$ cat src/rtl/arith_pkg.sv
// rtl/arith_pkg.sv - shared arithmetic widths and divider FSM state encodings
package arith_pkg;

    localparam int DW_DEF = 8;
    localparam int VW_DEF = 4;

    localparam logic [1:0] IDLE = 2'd0;
    localparam logic [1:0] CALC = 2'd1;
    localparam logic [1:0] DONE = 2'd2;

endpackage

$ cat src/rtl/div_step.sv
// rtl/div_step.sv - one combinational restoring-division iteration
module div_step
    import arith_pkg::*;
#(
    parameter int VW = VW_DEF
) (
    input  logic [VW:0]   rem_in,
    input  logic          bit_in,
    input  logic [VW-1:0] divisor,
    output logic [VW:0]   rem_out,
    output logic          q_bit
);

    logic [VW+1:0] shifted;

    // Shift the next dividend bit in, subtract the divisor only when it fits.
    always_comb begin
        shifted = {rem_in, bit_in};
        rem_out = shifted[VW:0];
        q_bit   = 1'b0;
        if (shifted >= {2'b00, divisor}) begin
            rem_out = (VW+1)'(shifted - {2'b00, divisor});
            q_bit   = 1'b1;
        end
    end

endmodule

$ cat src/rtl/restoring_divider.sv
// rtl/restoring_divider.sv - sequential unsigned restoring divider (optional DIVIDER_DIVZERO_CHK_EN)
module restoring_divider
    import arith_pkg::*;
#(
    parameter int DW = DW_DEF,
    parameter int VW = VW_DEF
) (
    input  logic          clk,
    input  logic          n_rst,
    input  logic          start,
    input  logic [DW-1:0] dividend,
    input  logic [VW-1:0] divisor,
    output logic [DW-1:0] quotient,
    output logic [VW-1:0] remainder,
    output logic          busy,
    output logic          done
`ifdef DIVIDER_DIVZERO_CHK_EN
    ,
    output logic          div_by_zero
`endif
);

    localparam int CW = (DW > 1) ? $clog2(DW) : 1;

    logic [1:0]    state;
    logic [CW-1:0] count;
    logic [DW-1:0] q_sh;
    logic [VW-1:0] dvs;
    logic [VW-1:0] dvd_lo;
    logic [VW:0]   part_rem;
    logic          dz;
    logic          skip_calc;
    logic [VW:0]   step_rem;
    logic          step_q;

    // Zero divisor short-circuits the iteration only when the check is built in.
`ifdef DIVIDER_DIVZERO_CHK_EN
    assign skip_calc = dz;
`else
    assign skip_calc = 1'b0;
`endif

    div_step #(.VW(VW)) u_step (
        .rem_in  (part_rem),
        .bit_in  (q_sh[DW-1]),
        .divisor (dvs),
        .rem_out (step_rem),
        .q_bit   (step_q)
    );

    // Status flags decode straight from the state register, so busy and done never overlap.
    always_comb begin
        busy = (state == CALC);
        done = (state == DONE);
    end

    // FSM, iteration registers and result registers; the dividend register
    // shifts left and fills with quotient bits, ending up holding the quotient.
    always_ff @(posedge clk or negedge n_rst) begin
        if (!n_rst) begin
            state       <= IDLE;
            count       <= '0;
            q_sh        <= '0;
            dvs         <= '0;
            dvd_lo      <= '0;
            part_rem    <= '0;
            dz          <= 1'b0;
            quotient    <= '0;
            remainder   <= '0;
`ifdef DIVIDER_DIVZERO_CHK_EN
            div_by_zero <= 1'b0;
`endif
        end else begin
            case (state)
                IDLE, DONE: begin
                    if (start) begin
                        state    <= CALC;
                        count    <= '0;
                        q_sh     <= dividend;
                        dvs      <= divisor;
                        dvd_lo   <= dividend[VW-1:0];
                        part_rem <= '0;
                        dz       <= (divisor == '0);
                    end else begin
                        state <= IDLE;
                    end
                end
                CALC: begin
                    if (skip_calc) begin
                        state       <= DONE;
                        quotient    <= '1;
                        remainder   <= dvd_lo;
`ifdef DIVIDER_DIVZERO_CHK_EN
                        div_by_zero <= 1'b1;
`endif
                    end else begin
                        q_sh     <= {q_sh[DW-2:0], step_q};
                        part_rem <= step_rem;
                        count    <= count + 1'b1;
                        if (count == CW'(DW-1)) begin
                            state     <= DONE;
                            quotient  <= dz ? '1 : {q_sh[DW-2:0], step_q};
                            remainder <= dz ? dvd_lo : step_rem[VW-1:0];
`ifdef DIVIDER_DIVZERO_CHK_EN
                            div_by_zero <= 1'b0;
`endif
                        end
                    end
                end
                default: state <= IDLE;
            endcase
        end
    end

endmodule

$ cat config.mk
export PLATFORM = ihp-sg13g2
export DESIGN_NAME = restoring_divider
export DESIGN_NICKNAME = d
export VERILOG_FILES = /design/src/rtl/arith_pkg.sv /design/src/rtl/div_step.sv /design/src/rtl/restoring_divider.sv
export SDC_FILE = /design/constraint.sdc
export NUM_CORES = 1
export LEC_CHECK = 0
export ABC_CLOCK_PERIOD_IN_PS = 2500
export BUFFER_PORTS_ARGS = -buffer_cell sg13g2_buf_4
export CORE_ASPECT_RATIO = 1.25
export CORE_UTILIZATION = 61
export CTS_CLUSTER_SIZE = 7
export DETAILED_ROUTE_END_ITERATION = 7
export PLACE_DENSITY = 0.88
export SYNTH_ARGS = -nofsm -noshare
export SYNTH_HDL_FRONTEND = slang
export SYNTH_SLANG_ARGS = --single-unit
$ cat constraint.sdc
create_clock -name clk -period 2.5 [get_ports clk]
set_input_delay 0.375 -clock clk [delete_from_list [all_inputs] [get_ports clk]]
set_output_delay 0.375 -clock clk [all_outputs]
set_load 0.02 [all_outputs]
$ cat ihp-sg13g2_excerpts/config.mk
# From ihp-sg13g2/config.mk (excerpt)
# The design's config.mk overrides what is set with ?=.
export DONT_USE_CELLS += \
sg13g2_lgcp_1 \
sg13g2_sighold \
sg13g2_slgcp_1 \
sg13g2_dfrbp_2
export IO_PLACER_V ?= Metal2
export IO_PLACER_H ?= Metal3
export CORE_MARGIN ?= 17.5
export PLACE_DENSITY ?= 0.65
export MIN_ROUTING_LAYER    ?= Metal2
export MAX_ROUTING_LAYER    ?= Metal5
$ cat ihp-sg13g2_excerpts/tech.lef
# From ihp-sg13g2/lef/sg13g2_tech.lef (excerpt)
LAYER Metal1
  TYPE ROUTING ;
  DIRECTION HORIZONTAL ;
  PITCH 0.42 ;
  WIDTH 0.16 ;
END Metal1
LAYER Metal2
  TYPE ROUTING ;
  DIRECTION VERTICAL ;
  PITCH 0.48 ;
  WIDTH 0.20 ;
END Metal2
LAYER Metal3
  TYPE ROUTING ;
  DIRECTION HORIZONTAL ;
  PITCH 0.42 ;
  WIDTH 0.20 ;
END Metal3
LAYER Metal4
  TYPE ROUTING ;
  DIRECTION VERTICAL ;
  PITCH 0.48 ;
  WIDTH 0.20 ;
END Metal4
LAYER Metal5
  TYPE ROUTING ;
  DIRECTION HORIZONTAL ;
  PITCH 0.42 ;
  WIDTH 0.20 ;
END Metal5
# From ihp-sg13g2/lef/sg13g2_stdcell.lef (excerpt)
SITE CoreSite
  CLASS CORE ;
  SIZE 0.48 BY 3.78 ;
END CoreSite
$ cat ihp-sg13g2_excerpts/setRC.tcl
# From ihp-sg13g2/setRC.tcl (excerpt)
# kohm/um and pF/um, for estimates until the routed wires are extracted.
set_layer_rc -layer Metal2 -resistance 2.53519E-03 -capacitance 1.69121E-04
set_layer_rc -layer Metal3 -resistance 1.54329E-03 -capacitance 1.82832E-04
set_layer_rc -layer Metal4 -resistance 6.31424E-04 -capacitance 1.66454E-04
set_layer_rc -layer Metal5 -resistance 6.84051E-04 -capacitance 8.57431E-05
set_wire_rc -signal -resistance 2.07259E-03 -capacitance 1.73072E-04
set_wire_rc -clock -resistance 2.48603E-03 -capacitance 1.44812E-04
$ cat ihp-sg13g2_excerpts/cells.lib
/* An excerpt, not the whole library; the values are those that the flow read. Cells: for some kinds
   of gate, the type with the most total area after synthesis of the first run. It also covers part
   of the worst setup path after synthesis of the first run. Delay tables are given for some arcs of
   that path. The other tables are samples, cut to their first index points. Other cells, attributes
   and tables are omitted. */
/* ihp-sg13g2/lib/sg13g2_stdcell_typ_1p20V_25C.lib */
library (sg13g2_stdcell_typ_1p20V_25C) {
  delay_model : table_lookup;
  capacitive_load_unit (1,pf);
  leakage_power_unit : "1pW";
  time_unit : "1ns";
  voltage_unit : "1V";
  input_threshold_pct_fall : 50;
  input_threshold_pct_rise : 50;
  nom_temperature : 25;
  nom_voltage : 1.2;
  output_threshold_pct_fall : 50;
  output_threshold_pct_rise : 50;
  slew_lower_threshold_pct_fall : 20;
  slew_lower_threshold_pct_rise : 20;
  slew_upper_threshold_pct_fall : 80;
  slew_upper_threshold_pct_rise : 80;
  operating_conditions (sg13g2_stdcell_typ_1p20V_25C) {
    process : 1;
    temperature : 25;
    voltage : 1.2;
  }
  lu_table_template (TIMING_DELAY_7x7ds1) {
    variable_1 : input_net_transition;
    variable_2 : total_output_net_capacitance;
  }
  power_lut_template (passive_POWER_7x1ds1) {
    variable_1 : input_transition_time;
  }
  cell (sg13g2_and4_1) {
    area : 14.5152;
    pin (X) {
      direction : "output";
      function : "(A*B*C*D)";
      max_capacitance : 0.3;
      timing () {
        related_pin : "D";
        timing_sense : positive_unate;
        timing_type : combinational;
        cell_rise (TIMING_DELAY_7x7ds1) {
          index_1 ("0.0186, 0.0966, 0.174, 0.3294, 0.6408, 1.263, 2.5074");
          index_2 ("0.001, 0.0234, 0.039, 0.0648, 0.108, 0.18, 0.3");
          values ( \
            "0.139669, 0.222515, 0.268042, 0.340424, 0.460277, 0.659686, 0.992166", \
            "0.167619, 0.250848, 0.296248, 0.368772, 0.488779, 0.688332, 1.02136", \
            "0.188147, 0.272422, 0.317811, 0.390374, 0.51056, 0.710065, 1.04319", \
            "0.219707, 0.306693, 0.352879, 0.425586, 0.545731, 0.74549, 1.07782", \
            "0.266848, 0.358678, 0.406037, 0.478739, 0.599117, 0.799065, 1.13135", \
            "0.328531, 0.433812, 0.482444, 0.556144, 0.67682, 0.876498, 1.209", \
            "0.406744, 0.535035, 0.590055, 0.667628, 0.790693, 0.991839, 1.32368" \
          );
        }
      }
    }
    pin (A) {
      direction : "input";
      capacitance : 0.00236977;
      rise_capacitance : 0.0023564;
      fall_capacitance : 0.00238314;
    }
    pin (B) {
      direction : "input";
      capacitance : 0.00249579;
      rise_capacitance : 0.00253026;
      fall_capacitance : 0.00246131;
    }
    pin (C) {
      direction : "input";
      capacitance : 0.00249119;
      rise_capacitance : 0.00253497;
      fall_capacitance : 0.00244741;
    }
    pin (D) {
      direction : "input";
      capacitance : 0.00249915;
      rise_capacitance : 0.00255237;
      fall_capacitance : 0.00244592;
    }
  }
  cell (sg13g2_dfrbpq_1) {
    area : 48.9888;
    cell_leakage_power : 510.516;
    pin (Q) {
      direction : "output";
      function : "IQ";
      max_capacitance : 0.3;
    }
    pin (CLK) {
      direction : "input";
      capacitance : 0.00276968;
      rise_capacitance : 0.00296935;
      fall_capacitance : 0.00253673;
      internal_power () {
        rise_power (passive_POWER_7x1ds1) {
          index_1 ("0.0186, 0.0966");
          values ( \
            "0.0110468, 0.0106605" \
          );
        }
      }
    }
    pin (D) {
      direction : "input";
      capacitance : 0.00141962;
      rise_capacitance : 0.00140953;
      fall_capacitance : 0.00142972;
    }
    pin (RESET_B) {
      direction : "input";
      capacitance : 0.00508666;
      rise_capacitance : 0.00509659;
      fall_capacitance : 0.00507838;
    }
    ff (IQ,IQN) {
      clear : "RESET_B'";
      clocked_on : "CLK";
      next_state : "D";
    }
  }
  cell (sg13g2_inv_1) {
    area : 5.4432;
    cell_leakage_power : 63.0032;
    pin (Y) {
      direction : "output";
      function : "!(A)";
      max_capacitance : 0.3;
    }
    pin (A) {
      direction : "input";
      capacitance : 0.00286745;
      rise_capacitance : 0.0029192;
      fall_capacitance : 0.00281571;
    }
  }
  cell (sg13g2_mux2_1) {
    area : 18.144;
    cell_leakage_power : 246.339;
    pin (X) {
      direction : "output";
      function : "(!S*A0)+(S*A1)";
      max_capacitance : 0.3;
    }
    pin (A0) {
      direction : "input";
      capacitance : 0.00278055;
      rise_capacitance : 0.00282301;
      fall_capacitance : 0.00273808;
    }
    pin (A1) {
      direction : "input";
      capacitance : 0.00288461;
      rise_capacitance : 0.0029269;
      fall_capacitance : 0.00284232;
    }
    pin (S) {
      direction : "input";
      capacitance : 0.00505031;
      rise_capacitance : 0.00509659;
      fall_capacitance : 0.00500403;
    }
  }
  cell (sg13g2_nand2_1) {
    area : 7.2576;
    cell_leakage_power : 81.2456;
    pin (Y) {
      direction : "output";
      function : "!(A*B)";
      max_capacitance : 0.3;
    }
    pin (A) {
      direction : "input";
      capacitance : 0.00288593;
      rise_capacitance : 0.00292764;
      fall_capacitance : 0.00284422;
    }
    pin (B) {
      direction : "input";
      capacitance : 0.00297812;
      rise_capacitance : 0.00309603;
      fall_capacitance : 0.0028602;
    }
  }
  cell (sg13g2_nand2b_2) {
    area : 14.5152;
    pin (Y) {
      direction : "output";
      function : "!(!A_N*B)";
      max_capacitance : 0.6;
      timing () {
        related_pin : "A_N";
        timing_sense : positive_unate;
        timing_type : combinational;
        cell_fall (TIMING_DELAY_7x7ds1) {
          index_1 ("0.0186, 0.0966, 0.174, 0.3294, 0.6408, 1.263, 2.5074");
          index_2 ("0.001, 0.0468, 0.078, 0.1296, 0.216, 0.36, 0.6");
          values ( \
            "0.0842136, 0.188233, 0.254974, 0.364938, 0.548765, 0.855287, 1.36588", \
            "0.122387, 0.226631, 0.293458, 0.40356, 0.587554, 0.894106, 1.40512", \
            "0.148539, 0.254066, 0.320917, 0.431082, 0.615266, 0.92166, 1.43262", \
            "0.18721, 0.295218, 0.362141, 0.472347, 0.656424, 0.963047, 1.47398", \
            "0.240283, 0.354225, 0.421262, 0.53126, 0.715459, 1.02227, 1.53309", \
            "0.305728, 0.43165, 0.497936, 0.608675, 0.79228, 1.09934, 1.60973", \
            "0.386684, 0.53154, 0.601177, 0.71073, 0.894434, 1.20021, 1.71059" \
          );
        }
      }
    }
    pin (A_N) {
      direction : "input";
      capacitance : 0.00219968;
      rise_capacitance : 0.00223209;
      fall_capacitance : 0.00216728;
    }
    pin (B) {
      direction : "input";
      capacitance : 0.00561566;
      rise_capacitance : 0.00570838;
      fall_capacitance : 0.00552294;
    }
  }
  cell (sg13g2_o21ai_1) {
    area : 9.072;
    cell_leakage_power : 126.64;
    pin (Y) {
      direction : "output";
      function : "!((A1+A2)*B1)";
      max_capacitance : 0.3;
    }
    pin (A1) {
      direction : "input";
      capacitance : 0.00337155;
      rise_capacitance : 0.00346418;
      fall_capacitance : 0.00327892;
    }
    pin (A2) {
      direction : "input";
      capacitance : 0.0033406;
      rise_capacitance : 0.00352754;
      fall_capacitance : 0.00315366;
    }
    pin (B1) {
      direction : "input";
      capacitance : 0.00320963;
      rise_capacitance : 0.00329962;
      fall_capacitance : 0.00311964;
    }
  }
}
# Cells and area after synthesis of the first run, for the excerpt's cell types
[synth_cell_usage]
columns = ["cell_type", "count", "total_area_um2"]
rows = [
  ["dfrbpq_1", 39, 1910.6],
  ["o21ai_1", 34, 308.4],
  ["nand2_1", 27, 196.0],
  ["mux2_1", 6, 108.9],
  ["inv_1", 19, 103.4],
  ["and4_1", 1, 14.5],
  ["nand2b_2", 1, 14.5],
  ["other types (23)", 83, 841.7],
  ["all cells", 210, 3498.0],
]

# Slew, load and delay along the worst setup path after synthesis of the first run
# Ideal clock, no wire load.
[synth_launch]
path_kind = "flip-flop to flip-flop"
launch_clk_at_ns = 0.0000
[synth_path_arcs]
columns = ["cell_type", "arc", "edge_in_out", "input_transition_ns", "output_load_pF", "cell_delay_ns", "t_out_ns"]
rows = [
  ["dfrbpq_1", "CLK -> Q", "rise -> fall", 0.0000, 0.0154, 0.1806, 0.1806],
  ["nand2b_2", "A_N -> Y", "fall -> fall", 0.0559, 0.0141, 0.1322, 0.3129],
  ["a221oi_1", "B2 -> Y", "fall -> rise", 0.0622, 0.0150, 0.2488, 0.5617],
  ["nor4_1", "B -> Y", "rise -> fall", 0.2543, 0.0058, 0.1179, 0.6796],
  ["nor3_2", "A -> Y", "fall -> rise", 0.0792, 0.0107, 0.1330, 0.8126],
  ["and4_1", "D -> X", "rise -> rise", 0.1099, 0.0026, 0.1771, 0.9897],
  ["or3_1", "A -> X", "rise -> rise", 0.0384, 0.0014, 0.0762, 1.0659],
]
[synth_path_end]
arrival_time_ns = 1.0659
t_required_ns = 2.3841
setup_slack_ns = 1.3181

==> reports/qor.csv, run 1 <==
metric,value,unit
status,"complete, no violations",
vias in the first global route,1580,
gr ovfl total,0,
PwrDens,614,nW/um2
fin util,73.3,%
Sequential Area,1910,um2
combinational power share,34.5,%
syn_nets,225,
hold_buf cts,0,
"flops & latches, synth",39,
DRT iter0 DRCs,119,
drt drc,0,
Chip Width,103,um
f_max,646,MHz
critical setup path kind,flip-flop to flip-flop,
drt via density,6.22,
Setup Viol. Count Final,0,
reg2reg path depth,8,
Worst Path Arrival,1.64,ns
CTS sink count,39,
Unique masters post-synth,30,
PortBufs,28,
post-DP HPWL,4700,um
leakage,0.115,uW
Post-Route WL,5970,um
Worst Setup Start Kind,flip-flop,
Least-Margin Pin Slew,0.317,ns
area of the multi-input gates,1420,um2
gp weighted congestion,0.466,
Crit. End Element,flip-flop,
clock network fraction of design power,10.6,%
max-slew violations,0,
clock latency on the worst-skew pair,0.23,ns
min Tclk post-route,1.55,ns
r2r setup slk,0.95,ns
Worst Path Required,2.59,ns
Setup Buffers After CTS,0,
synth warn,1,
CTS resizes,0,
placed cell area,3960,um2
antenna cells,0,
wire length per cell,23.2,um
sequential power share,54.8,%
"Top FF cell, synth",dfrbpq_1,
ratio of cells with drive above 1 in the final layout,15.6,%
RSZ-0062 raised after global routing,no,
syn avg cell area,16.7,um2
Tapcell Cnt,0,
"CTS clk-pin slew, worst paths",0.04,ns
clock buffer depth,2,
CP Max Fanout,8,
H-tree depth,3,
# fillers,275,
pin count of the biggest net entering global routing,9,
"antenna viol nets, final",0,
NetSw,736,uW
Post-Synthesis Cells,210,
I/O pin total,29,
Layout Skew,0.00500,ns
max cap viols,0,
Sw Share,29.3,%
max-fanout violation count,0,
Die Y,120,um
setup tns final,0,ns
nets,273,
gr usage total,7.32,%
total die area,12300,um2
core area,5590,um2
post-route clock period utilization,61.9,%
Detailed Routing Iterations Pass 1,4,
site row count,22,
initial core utilization,62.6,%
first-pass GRT wire length,9710,um
min-delay worst type,flip-flop to flip-flop,
CTS tree,done,
"Seq/Total Area, Yosys",54.6,%
Vias,1598,
post-route design area,4100,um2
Mapped Area,3500,um2
initial antenna violation count,0,
Layout area overhead,17.1,%
hold path cells,2,
headroom to the max-slew limit,87.4,%
final hold vios,0,
Num CTS Buffers,9,
clk root buf,buf_4,
peak supply drop,4800,uV
internal power,1780,uW
==> cells in the mapped netlist (4+ instances only) <==
| cell type | instances | area share [%] |
|---|---|---|
| a21o_1 | 4 | 1.5 |
| a21oi_1 | 10 | 2.6 |
| a22oi_1 | 5 | 1.6 |
| buf_1 | 5 | 1.0 |
| dfrbpq_1 | 39 | 55 |
| inv_1 | 19 | 3.0 |
| mux2_1 | 6 | 3.1 |
| nand2_1 | 27 | 5.6 |
| nand2b_1 | 4 | 1.0 |
| nand3_1 | 8 | 2.1 |
| nor2_1 | 8 | 1.7 |
| nor2b_1 | 8 | 2.1 |
| nor3_1 | 5 | 1.3 |
| nor4_1 | 5 | 1.6 |
| o21ai_1 | 34 | 8.8 |
| xnor2_1 | 4 | 1.7 |
==> worst max-delay path: stages, from the launching register on <==
cell and delay [ns]:
dfrbpq_1 0.19, nand2b_1 0.21, or2_1 0.23, inv_1 0.13
buf_1 0.16, buf_1 0.16, buf_1 0.17, o21ai_1 0.09
o21ai_1 0.05
==> per-stage QoR <==
stage	total power (uW)	hold slack [ns]	cells	worst slack, ns
after global routing	2660	0.287	257	0.793
after detailed placement	2260	0.291	247	0.973
after floorplan	1960	0.271	210	1.32
after CTS	2530	0.302	257	0.950
after global placement	2230	0.292	247	1.07
final	2520	0.304	257	0.951
==> layout by cell type, fill, tap and decap left out, drive strengths merged <==
cell and count:
xor2 2, mux2 6, and3 1, nand3 8
o21ai 34, nor2 8, a21o 4, nor4 5
and4 1, a21oi 10, or3 3, a22oi 5
nor3 6, nand2b 5, xnor2 4, and2 1
or2 1, nand4 1, dfrbpq 39, buf 54
inv 20, a221oi 1, nand2 27, nand3b 3
nor2b 8
==> registers in the layout, summed over array words and instances (netlist names) <==
signal and flops:
dvd_lo 4, part_rem 5, q_sh 8, quotient 8, dz 1, remainder 4, dvs 4, state 2
count 3
==> kinds of logic after synthesis <==
logic type      after synthesis  synth area share [%]
xor+xnor                      6                  2.49
simple gates                 78                  20.0
buf+inv                      27                  4.93
compound gates               54                  14.8
flops                        39                  54.6
mux                           6                  3.11
==> area by class of cell <==
cell class	instances	area share, %
Multi-Input combinational cell	144	34.6
Clock inverter	1	0.133
Sequential cell	39	46.7
Inverter	19	2.53
Timing Repair Buffer	45	12.9
Clock buffer	9	3.19
==> final timing paths <==
check / start / end
min reg2reg: q_sh[3] / q_sh[3]
max reg2reg: state[1] / quotient[5]
min in group asynchronous: n_rst / q_sh[6]
min: q_sh[3] / q_sh[3]
max in group asynchronous: n_rst / remainder[1]
max: state[1] / quotient[5]
==> layer usage <==
metal   global-route usage [%]  vias to the layer above  wire length [um]
Metal5                       0                        -                 0
Metal4                       0                        0               250
Metal3                    10.3                       39              2450
Metal2                    20.6                      711              3270
Metal1                       -                      848                 -
==> power by group through the flow <==
stage / logic [uW] / clock network, uW / registers (uW)
6_report: 868 / 268 / 1380
3_3_place_gp: 846 / 0 / 1380
2_1_floorplan: 560 / 0 / 1400
3_5_place_dp: 872 / 0 / 1390
4_1_cts: 873 / 271 / 1380
5_1_grt: 963 / 294 / 1400
(Power assumes the default switching activity.)
==> run 2, diff against run 1 <==
- ABC_CLOCK_PERIOD_IN_PS: 2500 -> 1600
- CORE_UTILIZATION: 61 -> 57
- PLACE_DENSITY: 0.88 -> 0.83
- clock period: 2.5 -> 1.6 ns (I/O delays scaled with it)
==> run 2 against run 1 <==
Effect of this change:
- clock skew increased by 0.0025 ns
- die area increased by 4.8%
- critical path depth decreased by 2
- power increased by 56%
- non-clock buffer count increased by 2
- first-iteration DRC count increased by 6.7%
- design area increased by 0.53%
- critical path type unchanged
==> reports/qor.csv, run 2 (synthesis results as in run 1) <==
metric,value,unit
status,"complete, no violations",
core area,5790,um2
drt via density,6.02,
Chip Width,105,um
I/O pin total,29,
Worst Path Arrival,1.43,ns
Layout area overhead,17.7,%
Num CTS Buffers,9,
min Tclk post-route,1.32,ns
Sw Share,28.9,%
Tot Pwr,3920,uW
Die Y,123,um
r2r setup slk,0.28,ns
Vias,1560,
reg2reg start,q_sh[7],
clock buffer depth,2,
CTS tree,done,
Worst Path Required,1.71,ns
max-fanout violation count,0,
Tapcell Cnt,0,
CTS sink count,39,
CP Max Fanout,5,
critical setup path kind,flip-flop to flip-flop,
Worst Setup Start Kind,flip-flop,
Least-Margin Pin Slew,0.353,ns
CP max stage cell,a221oi_1,
most frequent cells in the layout,"dfrbpq_1 (39), buf_4 (38), o21ai_1 (34)",
PortBufs,28,
peak supply drop,5390,uV
internal power,2790,uW
clock latency on the worst-skew pair,0.23,ns
CTS resizes,0,
Layout Skew,0.00746,ns
max-slew violations,0,
DRT iter0 DRCs,127,
PwrDens,952,nW/um2
hold_buf cts,0,
final hold vios,0,
post-route clock period utilization,82.4,%
Setup crit start,q_sh[7],
post-placement setup slack,0.316,ns
first-pass GRT wire length,9530,um
headroom to the max-slew limit,85.9,%
fin util,71.1,%
vias in the first global route,1529,
wire length per cell,22.5,um
"most common cell after layout, fill and taps aside",dfrbpq_1,
Post-Route WL,5820,um
setup tns final,0,ns
"CTS clk-pin slew, worst paths",0.04,ns
NetSw,1130,uW
clk root buf,buf_4,
Setup Viol. Count Final,0,
combinational power share,34.7,%
site row count,22,
RSZ-0062 raised after global routing,no,
Crit. End Element,flip-flop,
final worst setup slack,0.281,ns
clock network fraction of design power,10.4,%
# fillers,281,
hold_sp,divisor[1],
Final Non-Filler Cells,259,
min-delay worst type,primary input to flip-flop,
crit path cell chain,nand2b_2 > a221oi_1 > nor4_1 > nor3_2 > and4_1 > or3_1,
gr usage total,6.83,%
max cap viols,0,
"antenna viol nets, final",0,
nets,275,
initial antenna violation count,0,
Detailed Routing Iterations Pass 1,4,
Placed Cells,249,
gr ovfl total,0,
total die area,12900,um2
gp weighted congestion,0.484,
pin count of the biggest net entering global routing,9,
initial core utilization,60.4,%
sequential power share,54.8,%
"slowest stage delay, CP",0.29,ns
f_max,758,MHz
drt drc,0,
leakage,0.128,uW
ratio of cells with drive above 1 in the final layout,15.8,%
antenna cells,0,
Setup Buffers After CTS,0,
biggest regs,"q_sh (8), quotient (8), part_rem (5)",
H-tree depth,3,
post-DP HPWL,4590,um
==> run 2: path summary, 6_finish.rpt <==
check | cells past startpoint | endpoint
max reg2reg | 6 | remainder[1]
min | 3 | dvs[1]
max | 6 | remainder[1]
min reg2reg | 2 | q_sh[4]
max in group asynchronous | 3 | remainder[1]
min in group asynchronous | 1 | count[0]
==> run 2: worst max-delay path, delay by kind of cell, from the launching register on <==
family / cells / cell delay (ns)
compound gates: 1 / 0.29
flops: 1 / 0.22
simple gates: 5 / 0.70
==> run 2: cell type report <==
| type | count | area [um2] | area share [%] |
|---|---|---|---|
| Inverter | 19 | 103 | 2.51 |
| Multi-Input combinational cell | 144 | 1420 | 34.4 |
| Sequential cell | 39 | 1910 | 46.4 |
| Clock inverter | 1 | 5.44 | 0.132 |
| Clock buffer | 9 | 131 | 3.17 |
| Timing Repair Buffer | 47 | 552 | 13.4 |
==> run 2: stage by stage <==
step	area, um2	hold WS (ns)
floorplan	3500	0.271
global placement	3980	0.290
detailed placement	3980	0.294
CTS	4120	0.170
global route	4120	0.153
finish	4120	0.175
==> run 2: power by group through the flow <==
stage	clock (uW)	combinational [uW]	sequential (uW)
finish	409	1360	2150
global route	457	1520	2190
CTS	419	1370	2150
detailed placement	0	1360	2160
global placement	0	1330	2150
floorplan	0	875	2180
==> run 2: metal layers <==
metal,wire length (um),vias to the layer above,track usage (%)
Metal1,-,850,-
Metal5,0,-,0
Metal4,116,0,0
Metal2,3330,675,18.6
Metal3,2370,35,9.65
==> run 3, diff against run 2 <==
- ABC_CLOCK_PERIOD_IN_PS: 1600 -> 1300
- clock period: 1.6 -> 1.3 ns (I/O delays scaled with it)
==> run 3 against run 2 <==
Effect of this change:
- hold slack got worse by 0.037 ns
- critical path depth increased by 1
- die area unchanged
- sequential share of layout area decreased by 0.65 points
- routed wire length increased by 1.8%
- critical path type unchanged
- largest power group unchanged
==> reports/qor.csv, run 3 (synthesis results as in run 1) <==
metric,value,unit
status,"complete, no violations",
# fillers,283,
Chip Width,105,um
"CTS clk-pin slew, worst paths",0.04,ns
headroom to the max-slew limit,91.7,%
first-pass GRT wire length,9610,um
f_max,814,MHz
Worst Path Required,1.40,ns
drt drc,0,
final hold vios,0,
hold_buf cts,0,
CTS tree,done,
drt via density,5.97,
min Tclk post-route,1.23,ns
max-slew violations,0,
Final Non-Filler Cells,264,
most frequent cells in the layout,"dfrbpq_1 (39), buf_4 (38), o21ai_1 (34)",
Layout Skew,0.00568,ns
critical setup path kind,flip-flop to flip-flop,
ratio of cells with drive above 1 in the final layout,18.9,%
initial core utilization,60.4,%
nets,280,
max cap viols,0,
leakage,0.123,uW
Least-Margin Pin Slew,0.209,ns
fin util,72.1,%
Detailed Routing Iterations Pass 1,4,
setup tns final,0,ns
clock latency on the worst-skew pair,0.22,ns
PortBufs,28,
total die area,12900,um2
core area,5790,um2
Placed Cells,253,
gr usage total,6.81,%
H-tree depth,3,
Post-Route WL,5930,um
CTS sink count,39,
vias in the first global route,1601,
min-delay worst type,primary input to flip-flop,
initial antenna violation count,0,
"antenna viol nets, final",0,
Tapcell Cnt,0,
pin count of the biggest net entering global routing,9,
Tot Pwr,4870,uW
Worst Path Arrival,1.33,ns
Num CTS Buffers,9,
peak supply drop,19000,uV
antenna cells,0,
max-fanout violation count,0,
post-route clock period utilization,94.5,%
gr ovfl total,0,
Crit. End Element,flip-flop,
DRT iter0 DRCs,114,
Setup Viol. Count Final,0,
post-DP HPWL,4630,um
PwrDens,1170,nW/um2
wire length per cell,22.5,um
gp weighted congestion,0.481,
Die Y,123,um
"most common cell after layout, fill and taps aside",dfrbpq_1,
clk root buf,buf_4,
site row count,22,
biggest regs,"q_sh (8), quotient (8), part_rem (5)",
CP Max Fanout,5,
clock buffer depth,2,
Layout area overhead,19.3,%
Vias,1575,
Worst Setup Start Kind,flip-flop,
I/O pin total,29,
run 3: changes by cell type in the layout (fill, tap and decap cells not counted), sizes merged:
cell	delta
buf	+5
run 3: where the power goes:
part | switching [uW] | internal (uW)
clock network | 250 | 256
logic | 908 | 816
registers | 250 | 2390
run 3: path summary, 6_finish.rpt:
| path | from | endpoint | slack (ns) | cells after the start |
|---|---|---|---|---|
| worst max register to register | dvs[0] | remainder[1] | 0.07 | 7 |
| worst min-delay path | divisor[3] | dvs[3] | 0.14 | 3 |
| max in group asynchronous | n_rst | count[1] | 0.75 | 3 |
| worst max-delay path | dvs[0] | remainder[1] | 0.07 | 7 |
| worst min register to register | quotient[5] | quotient[5] | 0.30 | 2 |
| min in group asynchronous | n_rst | q_sh[4] | 0.19 | 1 |
run 3: worst max-delay path, stage by stage (launching register included):
cell      delay (ns)
dfrbpq_1        0.22
nand2b_2        0.11
a221oi_1        0.18
buf_2           0.15
nor4_1          0.06
nor3_2          0.14
and4_1          0.18
or3_1           0.08
run 3: repair_timing:
item,CTS,global route
setup buffers,0,1
setup endpoints to repair,0,7
resized for setup,0,3
run 3: final cells by class:
class,count,area [um2],share of cell area [%]
flip-flops and latches,39,1910,45.8
multi-input cells,144,1420,34.1
inverters,19,103,2.48
clock buffers,9,131,3.13
clock inverters,1,5.44,0.130
repair buffers,52,602,14.4
run 3: metrics by stage:
stage	worst slack [ns]	cell area [um2]	hold slack (ns)
final	0.0714	4170	0.138
after CTS	0.0302	4150	0.129
after global placement	0.116	4020	0.290
after floorplan	0.118	3500	0.271
after detailed placement	0.0849	4020	0.292
after global routing	-0.0281	4170	0.133
run 3: layer usage:
metal | vias up | track usage (%) | share of wire [%] | wire length [um]
Metal3 | 30 | 10.1 | 40 | 2380
Metal5 | - | 0 | 0 | 0
Metal4 | 0 | 0 | 2.9 | 172
Metal1 | 862 | - | - | -
Metal2 | 683 | 17.9 | 57 | 3370
